**src/rtl/mc_common_pkg.sv**
```systemverilog
// Shared memory-controller types: request/response buses, arbiter state,
// LL/SC reservation record and requester tag.
package mc_common_pkg;

   localparam int ADDR_W = 32;
   localparam int DATA_W = 32;

   typedef struct packed {
      logic              valid;
      logic              wr;
      logic              atomic;
      logic [ADDR_W-1:0] addr;
      logic [DATA_W-1:0] wdata;
   } mem_req_t;

   typedef struct packed {
      logic              valid;
      logic [DATA_W-1:0] rdata;
   } mem_resp_t;

   typedef enum logic [1:0] {
      IDLE,
      ISSUE,
      WAIT,
      FAILRSP
   } arb_state_e;

   typedef struct packed {
      logic              valid;
      logic [ADDR_W-1:0] addr;
   } resv_t;

   typedef enum logic {
      SRC_IF,
      SRC_D
   } src_e;

endpackage

```
**src/rtl/llsc_resv_unit.sv**
```systemverilog
// Single LL/SC reservation: set by LL, cleared by any SC or by a plain write
// to the reserved word; reports whether an SC presented now would succeed.
module llsc_resv_unit
   import mc_common_pkg::*;
#(
   parameter int RESV_LSB = 2
) (
   input  logic              clk,
   input  logic              rst_n,
   input  logic              i_grant,
   input  logic [ADDR_W-1:0] i_addr,
   input  logic              i_wr,
   input  logic              i_atomic,
   output logic              o_sc_pass
);

   localparam logic [ADDR_W-1:0] RESV_MASK =
      ~((ADDR_W'(1) << RESV_LSB) - ADDR_W'(1));

   resv_t             r_resv;
   logic [ADDR_W-1:0] w_addr_m;
   logic              w_match;

   assign w_addr_m  = i_addr & RESV_MASK;
   assign w_match   = r_resv.valid && (r_resv.addr == w_addr_m);
   assign o_sc_pass = w_match;

   always_ff @(posedge clk or negedge rst_n) begin
      if (!rst_n) begin
         r_resv <= '0;
      end else if (i_grant) begin
         if (i_atomic && !i_wr) begin
            r_resv.valid <= 1'b1;
            r_resv.addr  <= w_addr_m;
         end else if (i_atomic || (i_wr && w_match)) begin
            // any SC, pass or fail, consumes the reservation
            r_resv.valid <= 1'b0;
         end
      end
   end

endmodule

```
**src/rtl/mem_port_arb.sv**
```systemverilog
// Two-requester arbiter (ifetch / data) onto one memory port, one transaction
// in flight, data priority with ifetch anti-starvation, LL/SC on the data side.
module mem_port_arb
   import mc_common_pkg::*;
#(
   parameter int STARVE_MAX = 4,
   parameter int RESV_LSB   = 2
) (
   input  logic      clk,
   input  logic      rst_n,
   input  mem_req_t  if_req,
   output mem_resp_t if_resp,
   input  mem_req_t  d_req,
   output mem_resp_t d_resp,
   output mem_req_t  m_req,
   input  logic      m_ready,
   input  mem_resp_t m_resp
);

   localparam int             CW         = $clog2(STARVE_MAX + 1);
   localparam logic [CW-1:0]  STARVE_TOP = CW'(STARVE_MAX);

   arb_state_e    r_state;
   src_e          r_src;
   mem_req_t      r_req;
   logic          r_is_sc;
   logic [CW-1:0] r_starve_cnt;

   logic     w_if_wins;
   logic     w_d_grant;
   logic     w_is_sc;
   logic     w_sc_pass;
   mem_req_t w_d_fwd;

   assign w_if_wins = if_req.valid && (!d_req.valid || (r_starve_cnt == STARVE_TOP));
   assign w_d_grant = (r_state == IDLE) && d_req.valid && !w_if_wins;
   assign w_is_sc   = d_req.atomic && d_req.wr;

   // LL goes out as a plain read, a passing SC as a plain write
   always_comb begin
      w_d_fwd        = d_req;
      w_d_fwd.atomic = 1'b0;
   end

   llsc_resv_unit #(
      .RESV_LSB (RESV_LSB)
   ) u_resv (
      .clk       (clk),
      .rst_n     (rst_n),
      .i_grant   (w_d_grant),
      .i_addr    (d_req.addr),
      .i_wr      (d_req.wr),
      .i_atomic  (d_req.atomic),
      .o_sc_pass (w_sc_pass)
   );

   always_ff @(posedge clk or negedge rst_n) begin
      if (!rst_n) begin
         r_state      <= IDLE;
         r_src        <= SRC_IF;
         r_req        <= '0;
         r_is_sc      <= 1'b0;
         r_starve_cnt <= '0;
      end else begin
         case (r_state)
            IDLE: begin
               if (w_d_grant) begin
                  r_src   <= SRC_D;
                  r_req   <= w_d_fwd;
                  r_is_sc <= w_is_sc;
                  if (if_req.valid && (r_starve_cnt != STARVE_TOP))
                     r_starve_cnt <= r_starve_cnt + CW'(1);
                  r_state <= (w_is_sc && !w_sc_pass) ? FAILRSP : ISSUE;
               end else if (w_if_wins) begin
                  r_src        <= SRC_IF;
                  r_req        <= if_req;
                  r_is_sc      <= 1'b0;
                  r_starve_cnt <= '0;
                  r_state      <= ISSUE;
               end
            end
            ISSUE: begin
               if (m_ready) r_state <= WAIT;
            end
            WAIT: begin
               if (m_resp.valid) r_state <= IDLE;
            end
            FAILRSP: begin
               r_state <= IDLE;
            end
            default: begin
               r_state <= IDLE;
            end
         endcase
      end
   end

   assign m_req = (r_state == ISSUE) ? r_req : '0;

   always_comb begin
      if_resp = '0;
      d_resp  = '0;
      if ((r_state == WAIT) && m_resp.valid) begin
         if (r_src == SRC_IF) begin
            if_resp = m_resp;
         end else begin
            d_resp = m_resp;
            if (r_is_sc) d_resp.rdata = '0;
         end
      end else if (r_state == FAILRSP) begin
         d_resp.valid = 1'b1;
         d_resp.rdata = DATA_W'(1);
      end
   end

endmodule

```
**config.mk**
```make
export PLATFORM = asap7
export DESIGN_NAME = mem_port_arb
export DESIGN_NICKNAME = d
export VERILOG_FILES = /design/src/rtl/mc_common_pkg.sv /design/src/rtl/llsc_resv_unit.sv /design/src/rtl/mem_port_arb.sv
export SDC_FILE = /design/constraint.sdc
export NUM_CORES = 1
export LEC_CHECK = 0
export ABC_CLOCK_PERIOD_IN_PS = 190
export BUFFER_PORTS_ARGS = -buffer_cell BUFx2_ASAP7_75t_R
export CAP_MARGIN = 20
export CORE_ASPECT_RATIO = 0.9
export CORE_UTILIZATION = 25
export CORNER = BC
export CTS_BUF_LIST = BUFx8_ASAP7_75t_R
export CTS_CLUSTER_SIZE = 10
export DETAILED_ROUTE_END_ITERATION = 6
export HOLD_SLACK_MARGIN = 6.0
export SYNTH_ARGS = -nofsm -noshare
export SYNTH_HDL_FRONTEND = slang
export SYNTH_SLANG_ARGS = --single-unit
```
**constraint.sdc**
```tcl
# times in ps, capacitances in fF
create_clock -name clk -period 190 [get_ports clk]
set_clock_uncertainty 5 [all_clocks]
set_input_delay 0 -clock clk [delete_from_list [all_inputs] [get_ports clk]]
set_output_delay 0 -clock clk [all_outputs]
set_load 2 [all_outputs]
```
==> reports/results.tsv <==
metric	value	unit
largest cells by area after synthesis	DFFASRHQNx1 42%, NOR2x1 9.6%, AOI21x1 8.1%	
I/O pins	303	
startpoint types	flop	
1st-pass router iterations	4	
crit path kind	reg -> reg	
share of cells above drive strength 1	0.659	
Max Clk Rate	4.74	GHz
clock period minus final worst setup slack	211	ps
largest fanout on the critical path	5	
Final Instance Area	182	um^2
Clock Power Share	0.089	
cell mode on critical path	BUFx6f	
Chip Height	20.5	um
CP max stage delay	44	ps
Psw	0.00250	W
placed inst area	128	um^2
area grow syn2layout	92.4	%
WHS	6.00	ps
IO buf count	302	
GRT Total Usage	0.0866	
M4 GRT Util	0.0260	
Arr. time, crit path	236	ps
ys async rst share	1.00	
failing checks	setup timing	
vias in the first global route	9459	
Detail Route Antenna Nets	0	
HPWL after DPL	2210	um
DRT iter0 DRCs	124	
final hold violation count	0	
Most Crowded Layer GR	M2	
syn_area_per_cell	0.136	um^2
Final nets	1780	
total power	0.00642	W
core area	376	um^2
vias	10659	
ant diodes	0	
clk slew on worst S/H paths	17	ps
CP required	215	ps
Via density	6.09	
final setup fails	216	
VDD IR-drop max	10.3	mV
M2 Track Usage GR	0.188	
remaining global-route overflow	0	
Synth Register Bits	105	
Worst-Margin Slew	83.7	ps
Worst setup EP type	flop	
deepest clock path buffer count	2	
Pleak	116	nW
Cell Int Power	0.00392	W
Ys Warns	1	
initial core utilization	0.252	
die width	22.5	um
CTS tree	built	
Crit path max-delay family	buffers and inverters	
Final Max Slew Viols	0	
RSZ-0062 raised after global routing	true	
Num CTS Buffers	9	
relative slew slack	0.738	
Slowest-stage cell, CP	DFFASRHQNx1	
Rows	68	
sequential fraction of the synthesis area	0.420	
CTS H-Tree Depth	3	
Yosys cell types	27	
M3 Use GR	0.184	
hold crit path type	in -> reg	
final wirelength	3730	um
Filler cells	1590	
drc violations	0	
pin count of the biggest net entering global routing	30	
leading area contributor after synthesis	DFFASRHQNx1	
critical path, cell by cell	AND3x1 > OA31x2 > BUFx3 > BUFx6f > BUFx12f > AND3x4 > BUFx6f > AOI21x1 > OA21x2	
root buffer cell	BUFx8	
Post-Syn Area	94.8	um^2
first-pass GRT wire length	5020	um
Yosys top cell area share	0.420	
clk sink count	105	
period utilization	1.11	
Power Density	35200	nW/um^2
Cells after Synth	698	
prevailing post-synth register cell	DFFASRHQNx1	
post-DR wirelength/cell	2.13	um
Sw Ratio	0.389	
power share of the sequential group	0.300	
Max-Cap Viols	0	
combinational group share of total power	0.610	
status	finished with violations	
final setup TNS	-2855	ps
RD Place Congestion	0.542	
WP buf/inv	4	
PnR worst setup slack	-21.2	ps
die area	461	um^2
Clock Latency Late Sink	43	ps
==> layout make-up <==
| cell class | count | area, um^2 | area share |
|---|---|---|---|
| repair buffers | 845 | 75.3 | 0.413 |
| inverters | 74 | 3.30 | 0.0181 |
| clock inverters | 6 | 0.496 | 0.00272 |
| multi-input cells | 470 | 53.2 | 0.292 |
| tie cells | 105 | 4.59 | 0.0252 |
| clock buffers | 10 | 1.75 | 0.00960 |
| flip-flops and latches | 105 | 39.8 | 0.218 |
| well taps | 136 | 3.97 | 0.0217 |
==> repair_timing <==
item | in CTS | in global routing
hold buffers | 266 | 165
endpoints found under the hold margin | 124 | 74
pin swaps | 30 | 50
setup endpoints to repair | 229 | 228
setup buffers | 26 | 9
resized for setup | 211 | 194
gates cloned | 22 | 3
==> power groups by stage <==
stage / Sequential (W) / Combinational, W / Clock, W
after CTS: 0.00191 / 0.00361 / 0.000582
after detailed placement: 0.00190 / 0.00290 / 0
after global placement: 0.00190 / 0.00288 / 0
after floorplan: 0.00187 / 0.00202 / 0
final: 0.00193 / 0.00392 / 0.000574
after global routing: 0.00195 / 0.00407 / 0.000602
==> registers in the layout, summed over array words and instances (netlist names) <==
name,flops
r_state,2
r_starve_cnt,3
r_src,1
r_req,67
r_is_sc,1
u_resv.r_resv,31
==> cells in the final DEF (no fill, tap or decap), drive strengths merged <==
| cell type | Yosys | layout |
|---|---|---|
| AND2 | 65 | 65 |
| AND3 | 4 | 4 |
| AND4 | 2 | 2 |
| AND5 | 1 | 1 |
| AO21 | 43 | 43 |
| AO22 | 4 | 4 |
| AO221 | 2 | 2 |
| AOI21 | 66 | 66 |
| BUF | 49 | 855 |
| DFFASRHQN | 105 | 105 |
| INV | 74 | 80 |
| NAND2 | 71 | 71 |
| NOR2 | 104 | 104 |
| OA21 | 4 | 4 |
| OA211 | 65 | 65 |
| OA22 | 1 | 1 |
| OA31 | 1 | 2 |
| OAI21 | 2 | 2 |
| OAI22 | 5 | 5 |
| OR2 | 1 | 1 |
| OR3 | 3 | 3 |
| OR4 | 9 | 9 |
| TIEHI | 1 | 105 |
| XNOR2 | 16 | 16 |
==> worst reg2reg max path: cells and delay by family (launching register included) <==
kind	cells	stage delay, ps
AO/OA/AOI/OAI	3	52
buffers and inverters	4	57
flip-flops	1	44
AND/OR/NAND/NOR	2	41
==> logic make-up after synthesis <==
family          after synthesis  synth area share
simple gates                260             0.242
buf+inv                     123            0.0828
other cells                   1          0.000461
flops                       105             0.420
xor+xnor                     16            0.0271
compound gates              193             0.228
==> worst paths after layout <==
| path | start | end | slack [ps] | cells past startpoint |
|---|---|---|---|---|
| max | r_state[1]$_DFFE_PN0P_ | u_resv.r_resv[32]$_DFFE_PN0P_ | -21 | 9 |
| max reg2reg | r_state[1]$_DFFE_PN0P_ | u_resv.r_resv[32]$_DFFE_PN0P_ | -21 | 9 |
| min reg2reg | r_req[66]$_DFFE_PN0P_ | r_req[66]$_DFFE_PN0P_ | 34 | 1 |
| max in group asynchronous | rst_n | r_req[36]$_DFFE_PN0P_ | 130 | 5 |
| min | d_req[62] | u_resv.r_resv[30]$_DFFE_PN0P_ | 6 | 5 |
| min in group asynchronous | rst_n | r_req[56]$_DFFE_PN0P_ | 11 | 5 |
==> cells in the mapped netlist (2+ instances only) <==
cell type	instances
AND3x1	4
AO21x1	43
AND2x2	65
OR3x1	3
AOI21x1	66
AND4x1	2
OAI22x1	5
INVx1	74
BUFx6f	10
BUFx2	30
OR4x1	9
AO22x1	4
OA21x2	4
NOR2x1	104
NAND2x1	71
BUFx3	8
XNOR2x2	16
OA211x2	65
DFFASRHQNx1	105
OAI21x1	2
AO221x1	2
==> layer usage <==
layer  share of wire  vias to the layer above  wire (um)
M3              0.51                      741       1900
M1                 -                     4000          -
M7           0.00054                        -          2
M6           0.00027                        2          1
M5             0.040                        2        148
M4             0.092                      148        344
M2              0.36                     5766       1340
==> per-stage QoR <==
| stage | utilization | instances | worst slack (ps) |
|---|---|---|---|
| after floorplan | - | 802 | -3.81 |
| after global placement | 0.341 | 1253 | -10.2 |
| after detailed placement | 0.341 | 1253 | -12.7 |
| after CTS | 0.433 | 1583 | -17.6 |
| after global routing | 0.485 | 1751 | -25.8 |
| final | 0.485 | 1751 | -21.2 |
Note: power is estimated with default switching activity, not from simulation.
